[config.mk]
export PLATFORM = asap7
export DESIGN_NAME = room_access_controller_flat
export DESIGN_NICKNAME = d
export VERILOG_FILES = /design/src/rtl/room_access_controller_if.sv /design/src/rtl/room_access_controller.sv /design/src/flat_wrapper.sv
export SDC_FILE = /design/constraint.sdc
export NUM_CORES = 1
export LEC_CHECK = 0
export ABC_AREA = 0
export BUFFER_PORTS_ARGS = -buffer_cell BUFx2_ASAP7_75t_R
export CORE_ASPECT_RATIO = 0.9
export CORE_MARGIN = 1
export CORE_UTILIZATION = 41
export CORNER = WC
export DETAILED_ROUTE_END_ITERATION = 10
export GPL_ROUTABILITY_DRIVEN = 0
export PLACE_DENSITY = 0.65
export SETUP_SLACK_MARGIN = 30.0
export SYNTH_ARGS = -nofsm -noshare
export SYNTH_HDL_FRONTEND = slang
export SYNTH_SLANG_ARGS = --single-unit
[constraint.sdc]
# times in ps, capacitances in fF
create_clock -name clk -period 1290 [get_ports clk]
set_clock_uncertainty 10 [all_clocks]
set_input_delay 258 -clock clk [delete_from_list [all_inputs] [get_ports clk]]
set_output_delay 258 -clock clk [all_outputs]
set_load 1 [all_outputs]
[src/rtl/room_access_controller_if.sv]
// Doorway bus between the push-button/sensor side and the room access controller.
// The controller takes the slave modport; the button/sensor side takes the master modport.
interface room_access_controller_if #(
  parameter int CNT_W = 3
);
  logic             req_in;
  logic             req_out;
  logic             pass_in;
  logic             pass_out;
  logic             door_open;
  logic             grant_in;
  logic             grant_out;
  logic [CNT_W-1:0] occupancy;
  logic             full;
  logic             empty;
  logic             timeout;

  modport master (
    output req_in, req_out, pass_in, pass_out,
    input  door_open, grant_in, grant_out, occupancy, full, empty, timeout
  );

  modport slave (
    input  req_in, req_out, pass_in, pass_out,
    output door_open, grant_in, grant_out, occupancy, full, empty, timeout
  );
endinterface

[src/rtl/room_access_controller.sv]
// Shares one doorway between entry and exit requesters, round-robin on conflict,
// and keeps the room head count from the per-direction pass-sensor rising edges.
module room_access_controller #(
  parameter int CNT_W    = 3,
  parameter int MAX_OCC  = 7,
  parameter int OPEN_CYC = 8,
  parameter int TMR_W    = 4
) (
  input  logic                   clk,
  input  logic                   rst,
  room_access_controller_if.slave bus
);

  typedef enum logic [1:0] {IDLE, OPEN_IN, OPEN_OUT, CLOSE} state_e;
  typedef enum logic {DIR_IN, DIR_OUT} dir_e;

  localparam logic [TMR_W-1:0] TMR_LAST = TMR_W'(OPEN_CYC - 1);
  localparam logic [CNT_W-1:0] OCC_MAX  = CNT_W'(MAX_OCC);

  state_e           state_q, state_d;
  dir_e             last_dir_q, last_dir_d;
  logic [TMR_W-1:0] timer_q, timer_d;
  logic [CNT_W-1:0] occ_q, occ_d;
  logic             pass_in_q, pass_out_q;
  logic             door_q, door_d;
  logic             grant_in_q, grant_in_d;
  logic             grant_out_q, grant_out_d;
  logic             timeout_q, timeout_d;

  logic full, empty, rise_in, rise_out, el_in, el_out;

  assign full     = (occ_q == OCC_MAX);
  assign empty    = (occ_q == '0);
  assign rise_in  = bus.pass_in  & ~pass_in_q;
  assign rise_out = bus.pass_out & ~pass_out_q;
  assign el_in    = bus.req_in  & ~full;
  assign el_out   = bus.req_out & ~empty;

  // NOTE: every variable gets a default before the case, so no path leaves one unassigned and no latch is inferred.
  always_comb begin
    state_d    = state_q;
    last_dir_d = last_dir_q;
    timer_d    = timer_q;
    occ_d      = occ_q;
    timeout_d  = 1'b0;

    unique case (state_q)
      IDLE: begin
        // On conflict, serve the direction that did not go last.
        if (el_in && (!el_out || last_dir_q == DIR_OUT)) begin
          state_d    = OPEN_IN;
          timer_d    = '0;
          last_dir_d = DIR_IN;
        end else if (el_out) begin
          state_d    = OPEN_OUT;
          timer_d    = '0;
          last_dir_d = DIR_OUT;
        end
      end
      OPEN_IN: begin
        if (rise_in) begin
          occ_d   = occ_q + CNT_W'(1);
          state_d = CLOSE;
        end else if (timer_q == TMR_LAST) begin
          timeout_d = 1'b1;
          state_d   = CLOSE;
        end else begin
          timer_d = timer_q + TMR_W'(1);
        end
      end
      OPEN_OUT: begin
        if (rise_out) begin
          occ_d   = occ_q - CNT_W'(1);
          state_d = CLOSE;
        end else if (timer_q == TMR_LAST) begin
          timeout_d = 1'b1;
          state_d   = CLOSE;
        end else begin
          timer_d = timer_q + TMR_W'(1);
        end
      end
      CLOSE:   state_d = IDLE;
      default: state_d = IDLE;
    endcase

    grant_in_d  = (state_d == OPEN_IN);
    grant_out_d = (state_d == OPEN_OUT);
    door_d      = grant_in_d | grant_out_d;
  end

  // NOTE: sequential state uses non-blocking assignments so all flops update together at the edge.
  always_ff @(posedge clk) begin
    if (rst) begin
      state_q     <= IDLE;
      last_dir_q  <= DIR_OUT;
      timer_q     <= '0;
      occ_q       <= '0;
      pass_in_q   <= 1'b1;
      pass_out_q  <= 1'b1;
      door_q      <= 1'b0;
      grant_in_q  <= 1'b0;
      grant_out_q <= 1'b0;
      timeout_q   <= 1'b0;
    end else begin
      state_q     <= state_d;
      last_dir_q  <= last_dir_d;
      timer_q     <= timer_d;
      occ_q       <= occ_d;
      pass_in_q   <= bus.pass_in;
      pass_out_q  <= bus.pass_out;
      door_q      <= door_d;
      grant_in_q  <= grant_in_d;
      grant_out_q <= grant_out_d;
      timeout_q   <= timeout_d;
    end
  end

  assign bus.door_open = door_q;
  assign bus.grant_in  = grant_in_q;
  assign bus.grant_out = grant_out_q;
  assign bus.occupancy = occ_q;
  assign bus.full      = full;
  assign bus.empty     = empty;
  assign bus.timeout   = timeout_q;

endmodule

[src/flat_wrapper.sv]
// flat-port wrapper written by rule: the top's interface ports become plain ports
module room_access_controller_flat 
#(
  parameter int CNT_W    = 3,
  parameter int MAX_OCC  = 7,
  parameter int OPEN_CYC = 8,
  parameter int TMR_W    = 4
)
  (clk, rst, bus_req_in, bus_req_out, bus_pass_in, bus_pass_out, bus_door_open, bus_grant_in, bus_grant_out, bus_occupancy, bus_full, bus_empty, bus_timeout);
  room_access_controller_if #(.CNT_W(CNT_W)) bus_i ();
  input  logic clk;
  input  logic rst;
  input wire logic [$bits(bus_i.req_in)-1:0] bus_req_in;
  input wire logic [$bits(bus_i.req_out)-1:0] bus_req_out;
  input wire logic [$bits(bus_i.pass_in)-1:0] bus_pass_in;
  input wire logic [$bits(bus_i.pass_out)-1:0] bus_pass_out;
  output wire logic [$bits(bus_i.door_open)-1:0] bus_door_open;
  output wire logic [$bits(bus_i.grant_in)-1:0] bus_grant_in;
  output wire logic [$bits(bus_i.grant_out)-1:0] bus_grant_out;
  output wire logic [$bits(bus_i.occupancy)-1:0] bus_occupancy;
  output wire logic [$bits(bus_i.full)-1:0] bus_full;
  output wire logic [$bits(bus_i.empty)-1:0] bus_empty;
  output wire logic [$bits(bus_i.timeout)-1:0] bus_timeout;
  assign bus_i.req_in = bus_req_in;
  assign bus_i.req_out = bus_req_out;
  assign bus_i.pass_in = bus_pass_in;
  assign bus_i.pass_out = bus_pass_out;
  assign bus_door_open = bus_i.door_open;
  assign bus_grant_in = bus_i.grant_in;
  assign bus_grant_out = bus_i.grant_out;
  assign bus_occupancy = bus_i.occupancy;
  assign bus_full = bus_i.full;
  assign bus_empty = bus_i.empty;
  assign bus_timeout = bus_i.timeout;
  room_access_controller #(.CNT_W(CNT_W), .MAX_OCC(MAX_OCC), .OPEN_CYC(OPEN_CYC), .TMR_W(TMR_W)) u_core (.clk(clk), .rst(rst), .bus(bus_i));
endmodule
# == Word level (Yosys, flattened, before mapping) ==
# Index checks and enable logic that the tools add are counted.
# op_classes
addsub,3
eq_ne,12
n_mux,21
n_bitwise,9
n_reduce_logical,11
# ops
cell,n
4-bit 2-to-1 mux,5
4-bit case mux with 3 select lines,1
2-bit 2-to-1 mux,5
2-bit case mux with 4 select lines,1
2-bit equality test (second input constant),3
3-bit 2-to-1 mux,2
3-bit case mux with 2 select lines,1
1-bit 2-to-1 mux,5
4-bit by 1-bit adder with 4-bit output (second input constant),1
1-bit bitwise AND,4
2-bit by 1-bit equality test with 1-bit output (second input constant),2
4-bit by 3-bit equality test with 1-bit output (second input constant),1
2-bit by 1-bit != test with 1-bit output (second input constant),2
2-bit != test (second input constant),2
1-bit NOT,4
4-bit AND reduction,1
2-bit nonzero test,2
3-bit by 1-bit adder with 3-bit output (second input constant),1
3-bit equality test (second input constant),1
3-bit logical NOT,1
3-bit by 1-bit != test with 1-bit output (second input constant),1
3-bit AND reduction,1
3-bit nonzero test,1
3-bit by 1-bit subtractor with 3-bit output (second input constant),1
7 further kinds,7
# totals
ff_bits,16
inputBits,6
elab_cells,66

# == Logic depth before layout (Yosys ltp) ==
# Gate-level depths: netlist of the first run.
# logic_depth
ltp_word,10
depth_mapped,7

# == Worst setup path before layout of the first run ==
# Ideal clock, no wire load.
# synth_timing
path_kind,input to register
start,input port bus_req_out
end,register u_core.timer_q[0]
t_arrival_ps,508.3
t_required_ps,1250.1
setup_slack_ps,741.8
cell_stages,6
n_path_buf,0
cell_sequence,NAND2x1 -> OAI21x1 -> AO32x2 -> AND3x2 -> OR5x1 -> OAI21x1
# synth_via
elab_chain_cells,6
word_cells_on_any_way,8
# synth_rtl
item,line_no,source
from (decl),flat_wrapper.sv:14,input wire logic [$bits(bus_i.req_out)-1:0] bus_req_out;
1-bit bitwise AND (*),room_access_controller.sv:37,assign el_out = bus.req_out & ~empty;
1-bit logical NOT,room_access_controller.sv:50,if (el_in && (!el_out || last_dir_q == DIR_OUT)) begin
1-bit logical OR,room_access_controller.sv:50,
1-bit logical AND,room_access_controller.sv:50,
3-bit by 1-bit != test with 1-bit output (no source line) / 4-bit 2-to-1 mux (equally long branches),-,
4-bit AND reduction (no source line) / 4-bit case mux with 3 select lines (equally long branches),-,
to (signal assigned),room_access_controller.sv:107,timer_q <= timer_d;
to (decl),room_access_controller.sv:22,"logic [TMR_W-1:0] timer_q, timer_d;"
# Mark *: on every way between the ends. The rest lies on a longest branch, timed or not.
# A chain may end at the register's enable or synchronous reset.

# == Worst setup path in the final report of the first run ==
# layout_timing
start,"register u_core.occ_q[0], in the netlist u_core.bus.occupancy[0]"
end,output port bus_full
# layout_via
elab_chain_cells,1
# layout_rtl
item,line_no,source
from (decl),room_access_controller.sv:23,"logic [CNT_W-1:0] occ_q, occ_d;"
from (signal assigned),room_access_controller.sv:97,occ_q <= '0;
from (signal assigned),room_access_controller.sv:108,occ_q <= occ_d;
3-bit equality test,room_access_controller.sv:32,assign full = (occ_q == OCC_MAX);
to (decl),flat_wrapper.sv:21,output wire logic [$bits(bus_i.full)-1:0] bus_full;
# Every way passes these cells.

==> results of run 1 <==
flip-flops by register name, summed over array words and instances, names as in the netlist:
signal	cells
u_core.bus.timeout	1
u_core.bus.occupancy	3
u_core.bus.door_open	1
u_core.last_dir_q	1
u_core.pass_out_q	1
u_core.timer_q	4
u_core.pass_in_q	1
u_core.bus.grant_out	1
u_core.bus.grant_in	1
u_core.state_q	2
layout by cell type (no fill, tap or decap), types with 2 or more instances in the layout:
cell,n
BUFx2,17
OR2x2,4
DFFHQNx1,16
AOI21x1,2
OAI21x1,3
AND2x2,10
NOR2x1,3
INVx1,17
OA21x2,3
NAND2x1,5
AND3x1,5
AOI211x1,2
AO33x2,3
OR3x1,4
AO22x1,2
XNOR2x2,3
cell type report:
type | instances | area, µm²
inverter | 18 | 0.802
sequential | 16 | 4.67
multi-input combinational | 63 | 7.13
fill | 160 | 15.1
tap | 38 | 1.11
timing repair buffer | 14 | 1.02
clock buffer | 4 | 0.335
per-layer routing:
layer  vias up  track usage [%]  wire length, µm
M2         433             10.8               85
M3          40             8.30               87
M1         364                -                -
M6           0                0                0
M7           -                0                0
M5           0             1.32                5
M4           8             2.90               19
cells in the mapped netlist (all sizes together) (2+ instances only):
master,count
DFFHQN,16
OAI21,3
INV,18
AND3,6
AO33,3
NOR2,3
XNOR2,3
OA21,3
AO22,2
OR3,4
NAND2,5
AND2,11
AOI21,2
BUF,3
NAND3,2
OR2,5
AOI211,2
logic make-up (layout without fill, tap and decap cells):
kind of cell | Yosys count | count (layout)
AND/OR/NAND/NOR | 40 | 40
XOR/XNOR | 4 | 4
flip-flops | 16 | 16
buffers and inverters | 21 | 36
AO/OA/AOI/OAI | 19 | 19
per-stage QoR:
stage	setup slack, ps	cells	hold slack (ps)	power [mW]
after floorplan	742	100	72.5	0.0172
after global placement	703	149	80.8	0.0181
after detailed placement	698	149	78.5	0.0181
after CTS	730	153	79.2	0.0244
after global routing	718	153	84.5	0.0249
final	733	153	78.4	0.0242
worst max-delay path, delay by kind of cell (launching register included):
family / cells / cell delay, ps
buffers and inverters: 2 / 40
DFF: 1 / 127
and+or+nand+nor: 1 / 56
how the worst max path moves through the flow:
stage / start / endpoint / depth (start not counted)
final: u_core.bus.occupancy[0] / bus_full / 3
after global placement: bus_req_out / u_core.timer_q[0] / 7
after detailed placement: bus_req_out / u_core.timer_q[2] / 7
after CTS: u_core.bus.occupancy[0] / bus_full / 3
after floorplan: bus_req_out / u_core.timer_q[0] / 6
after global routing: u_core.bus.occupancy[0] / bus_full / 3
where the power goes:
| group | internal [mW] | switching [mW] | total [mW] |
|---|---|---|---|
| clock | 0.00296 | 0.00368 | 0.00665 |
| combinational | 0.00243 | 0.00221 | 0.00478 |
| sequential | 0.0122 | 0.000602 | 0.0128 |
==> flow_summary.toml, run 1 <==
[status]
status = "complete, no violations"

[min_path]
min-delay-start = "u_core.timer_q[3]"
whs_endpoint = "u_core.timer_q[3]"
hp-class = "flip-flop to flip-flop"
hold_path_depth = 1

[worst_setup_path]
rrSetupSlack_ps = 839
rr_endpoint = "u_core.timer_q[2]"
worstRegToRegCells = 6
slowest_delay_ps = 127
end_kind = "output pin"
path_cells = "OR3x1, INVx1, BUFx2"
regToRegStartpoint = "u_core.state_q[0]"
criticalPathCategory = "flip-flop to output pin"
critPathLaunchType = "flip-flop"
crit_arrival_ps = 289
path_max_fanout = 8
cp.required_ps = 1022
cpMaxStageDelayCell = "DFFHQNx1"

[logic_synthesis]
yosys.area.top_type = "DFFHQNx1"
seq_area_frac_synth_pct = 36.0
yosysWarnings = 1
syn_avg_cell_area_um2 = 0.130
syn-num-nets = 106
synth_comb_area_leader = "simple AND/OR/NAND/NOR gates"
ys_ff_latch = 16
netlist_area_um2 = 13.0
ys.flop_type = "DFFHQNx1"
synth_compound_area_share_pct = 18.7
synth_area_leaders = "DFFHQNx1 36%, AND2x2 6.7%, INVx1 5.7%"
synthCells = 100
synth_cell_types = 32
yosys.area_share.simple_pct = 31.4
synth_top_area_share_pct = 36.0
synth-xor-area-share_pct = 4.95
synthAdderAreaFrac_pct = 0
synthArstFlopShare_pct = 0

[floorplanning]
rows = 19
die_area_um2 = 58.1
coreArea_um2 = 30.2
die_w_um = 7.93
start_util_pct = 42.9
boundaryPins = 15
dieHeight_um = 7.33

[final_layout]
fin_nets = 122
antenna_cells = 0
drive_gt1_share_pct = 42.6
fin_area_um2 = 15.1
utilization_pct = 49.9
area_growth_syn_to_layout_pct = 16.2

[cts]
path_clk_slew_ps = 45
cts.sinks = 16
h-tree-depth = 1
clk_latency_ps = 65
cts_setup_buffers = 0
root_buffer = "BUFx2"
clk_path_buf_depth = 2
cts_resized = 0
cts_hold_buffers = 0
cts_tree = "built"
cts_inserted_buffers = 3

[grt]
grt_max_degree = 12
grt_util_all_layers_pct = 4.72
grt_overflow = 0
grt_pass1_vias = 780
grt_pass1_wl_um = 334

[routing]
drcViolationCount = 0
wirelength_um = 198
drt-wirelength-per-cell_um = 1.29
vias_per_cell = 5.52
ant_nets = 0
firstDrtPassIters = 4
vias = 845
drt_iter0_drc = 56

[sta]
rsz0062_at_grt = "false"
finalSetupTns_ps = 0
setup_violations = 0
finalCritPeriodShare_pct = 43.2
timing.slew.headroom_pct = 61.2
worst_pin_slew_ps = 124
min_period_ps = 557
hold_viol_final = 0
drv_slew = 0
fmaxAchievable_mhz = 1800

[power]
power_density_nw_per_um2 = 1610
p_leak_nw = 183
ir_drop_uv = 1180

[placement]
hpwlAfterDp_um = 155
portBuffers = 14
postPlaceCellArea_um2 = 14.7

[flow_run]
cap_violations = 0
Note: power is estimated with default switching activity, not from simulation.
==> inputs of run 2 (changes only) <==
Settings changed: PLACE_DENSITY 0.65 to 0.67.
Clock period 1290 ps to 460 ps, I/O delays scaled along.
==> flow_summary.toml, run 2 (synthesis results as in run 1) <==
[status]
status = "complete, no violations"

[cts]
cts_tree = "built"
h-tree-depth = 1
clk_path_buf_depth = 2
cts_inserted_buffers = 3
cts_hold_buffers = 0
clk_latency_ps = 65
root_buffer = "BUFx2"
path_clk_slew_ps = 44
cts.sinks = 16

[worst_setup_path]
end_kind = "flip-flop"
slowest_delay_ps = 96
path_max_fanout = 4
path_cells = "AND2x4, OA211x2, AO32x2, AND3x4, OR3x1, AO33x2"
cpMaxStageDelayCell = "DFFHQNx1"
crit_arrival_ps = 481
criticalPathCategory = "flip-flop to flip-flop"
cp.required_ps = 512
critPathLaunchType = "flip-flop"

[final_layout]
drive_gt1_share_pct = 47.6
fin_area_um2 = 15.9
largest-register = "u_core.timer_q"
area_growth_syn_to_layout_pct = 22.7
final_common_cell = "BUFx2"
largest_reg_flops = 4
antenna_cells = 0
fin_nets = 131
mostFrequentLayoutCells = "24 x BUFx2, 17 x INVx1, 16 x DFFHQNx1"

[sta]
worst_pin_slew_ps = 117
drv_slew = 0
timing.slew.headroom_pct = 63.5
min_period_ps = 428
setup_violations = 0
finalSetupTns_ps = 0
fmaxAchievable_mhz = 2330
hold_viol_final = 0
finalCritPeriodShare_pct = 93.1
rsz0062_at_grt = "true"

[grt]
grt_pass1_vias = 888
grt_overflow = 0
grt_pass1_wl_um = 367
grt_util_all_layers_pct = 5.14
grt_max_degree = 12

[floorplanning]
start_util_pct = 42.9
boundaryPins = 15
die_area_um2 = 58.1
dieHeight_um = 7.33
rows = 19
die_w_um = 7.93
coreArea_um2 = 30.2

[routing]
wirelength_um = 212
drt_iter0_drc = 27
ant_nets = 0
drt-wirelength-per-cell_um = 1.31
drcViolationCount = 0
vias = 923
firstDrtPassIters = 2
vias_per_cell = 5.70

[placement]
postPlaceCellArea_um2 = 15.2
hpwlAfterDp_um = 165
portBuffers = 14

[power]
power_density_nw_per_um2 = 4340
p_leak_nw = 199
ir_drop_uv = 2520

[flow_run]
cap_violations = 0

[min_path]
hp-class = "primary input to flip-flop"
[run 2: cell count changes in the layout (fill, tap and decap cells not counted), sizes merged]
| cell | previous run | this run |
|---|---|---|
| BUF | 18 | 27 |
[run 2: worst paths after layout]
path	start	to	slack [ps]	depth (start not counted)
worst min register to register	u_core.timer_q[3]	u_core.timer_q[3]	78	1
worst min-delay path	rst	u_core.timer_q[3]	43	2
worst max register to register	u_core.state_q[0]	u_core.timer_q[1]	32	6
worst max-delay path	u_core.state_q[0]	u_core.timer_q[1]	32	6
[run 2: per-stage QoR]
stage	power [mW]	hold WS [ps]	worst slack [ps]	util (%)	std cells
after global placement	0.0509	80.1	35.6	50.2	155
after floorplan	0.0478	72.5	32.3	-	100
after detailed placement	0.0510	77.9	29.5	50.2	155
after global routing	0.0711	41.9	23.6	52.7	162
final	0.0690	43.1	31.7	52.7	162
after CTS	0.0692	42.2	30.9	51.8	160
[run 2: cell type report]
type                       count  area (µm²)
sequential                    16        4.67
fill                         172        14.3
timing repair buffer          23        1.71
inverter                      18       0.802
multi-input combinational     63        7.29
clock buffer                   4       0.335
tap                           38        1.11
[run 2: power by group]
group	leakage, nW	switching (mW)	total, mW	internal (mW)
clock	4.71	0.0102	0.0185	0.00831
combinational	150	0.00734	0.0154	0.00787
sequential	44.5	0.00105	0.0352	0.0341
total	199	0.0185	0.0690	0.0503
[run 2: critical path: cells and delay by family (launching register included)]
kind,cells,cell delay [ps]
DFF,1,96
AOI/OAI and AO/OA,3,185
and+or+nand+nor,3,135
[run 2: what timing repair did]
item	4_1_cts	5_1_grt
setup endpoints to repair	2	3
pin swaps	0	4
gates resized for setup	1	2
setup buffers	1	2
[run 2: per-layer routing]
layer | part of all wire (%) | wire [µm] | track usage (%)
M7 | 0 | 0 | 0
M6 | 0 | 0 | 0
M5 | 3.8 | 8 | 2.02
M4 | 8.5 | 18 | 2.15
M3 | 48 | 101 | 9.91
M2 | 40 | 84 | 11.1
==> inputs of run 3 (changes only) <==
Settings changed: PLACE_DENSITY 0.67 to 0.65.
Clock period 460 ps to 420 ps, I/O delays scaled along.
==> flow_summary.toml, run 3 (synthesis results as in run 1) <==
[status]
status = "complete, no violations"

[sta]
worst_pin_slew_ps = 126
fmaxAchievable_mhz = 2400
setup_ws_ps = 2.94
min_period_ps = 417
finalSetupTns_ps = 0
finalCritPeriodShare_pct = 99.3
drv_slew = 0
hold_viol_final = 0
whs_ps = 30.8
setup_violations = 0
timing.slew.headroom_pct = 60.6
rsz0062_at_grt = "true"

[final_layout]
regArea_um2 = 4.67
utilization_pct = 54.8
fin_nets = 139
area_growth_syn_to_layout_pct = 27.6
nFillCells = 161
mostFrequentLayoutCells = "28 x BUFx2, 17 x INVx1, 16 x DFFHQNx1"
multi_input_area_um2 = 7.19
largest-register = "u_core.timer_q"
final_common_cell = "BUFx2"
largest_reg_flops = 4
drive_gt1_share_pct = 50.8
antenna_cells = 0

[power]
ir_drop_uv = 3900
p_leak_nw = 216
power.total_uw = 77.2
power_density_nw_per_um2 = 4670

[routing]
firstDrtPassIters = 4
drt-wirelength-per-cell_um = 1.29
ant_nets = 0
vias = 942
vias_per_cell = 5.54
wirelength_um = 220
drcViolationCount = 0
drt_iter0_drc = 12

[floorplanning]
rows = 19
dieHeight_um = 7.33
die_area_um2 = 58.1
start_util_pct = 42.9
boundaryPins = 15
die_w_um = 7.93
coreArea_um2 = 30.2

[worst_setup_path]
cpMaxStageDelayCell = "DFFHQNx1"
criticalPathCategory = "flip-flop to flip-flop"
path_cells = "AND2x4, OA211x2, AO32x2, AND3x2, OR5x1, OAI21x1"
slowest_delay_ps = 100
path_max_fanout = 4
end_kind = "flip-flop"
crit_arrival_ps = 456
cp.required_ps = 459
critPathLaunchType = "flip-flop"

[grt]
grt_util_all_layers_pct = 5.16
grt_max_degree = 12
grt_pass1_vias = 869
grt_pass1_wl_um = 359
grt_overflow = 0

[cts]
clk_path_buf_depth = 2
cts_tree = "built"
clk_latency_ps = 66
root_buffer = "BUFx2"
path_clk_slew_ps = 48
cts.sinks = 16
h-tree-depth = 1
cts_inserted_buffers = 3

[placement]
hpwlAfterDp_um = 170
portBuffers = 14
post-place-ws_ps = 0.724

[flow_run]
cap_violations = 0

[min_path]
hp-class = "primary input to flip-flop"
run 3: path summary, 6_finish.rpt:
check | startpoint | endpoint | slack [ps] | cells after the start
worst max-delay path | u_core.state_q[1] | u_core.timer_q[0] | 3 | 6
worst min-delay path | rst | u_core.timer_q[3] | 31 | 2
worst max register to register | u_core.state_q[1] | u_core.timer_q[0] | 3 | 6
worst min register to register | u_core.timer_q[3] | u_core.timer_q[3] | 78 | 1
run 3: worst max-delay path, delay by kind of cell, from the launching register on:
kind            cells  cell delay [ps]
compound gates      3              130
flops               1              100
simple gates        3              160
run 3: power by group:
| part | internal [mW] | switching [mW] | leakage (nW) |
|---|---|---|---|
| clock network | 0.00911 | 0.0119 | 4.71 |
| registers | 0.0374 | 0.00115 | 44.5 |
| logic | 0.00926 | 0.00820 | 167 |
run 3: layout make-up:
cell class | count | area share, %
inverter | 18 | 4.85
clock buffer | 4 | 2.03
timing repair buffer | 31 | 14.7
multi-input combinational | 63 | 43.5
sequential | 16 | 28.2
tap | 38 | 6.70
run 3: per-layer routing:
metal	global-route usage (%)	up-vias	wire (µm)
M7	0	-	0
M6	0	0	0
M5	2.65	0	9
M4	2.01	12	19
M3	9.16	49	102
M2	11.7	483	89
M1	-	398	-
run 3: through the flow:
step	area (µm²)	std cells
after floorplan	13.0	100
after global placement	15.5	160
after detailed placement	15.5	160
after CTS	16.2	167
after global routing	16.5	170
final	16.5	170
run 3: repair_timing:
item	4_1_cts	5_1_grt
pin swaps	1	3
setup endpoints to repair	7	8
endpoints found under the hold margin	0	0
gates resized for setup	2	8
setup buffers	3	3
hold buffers	0	0
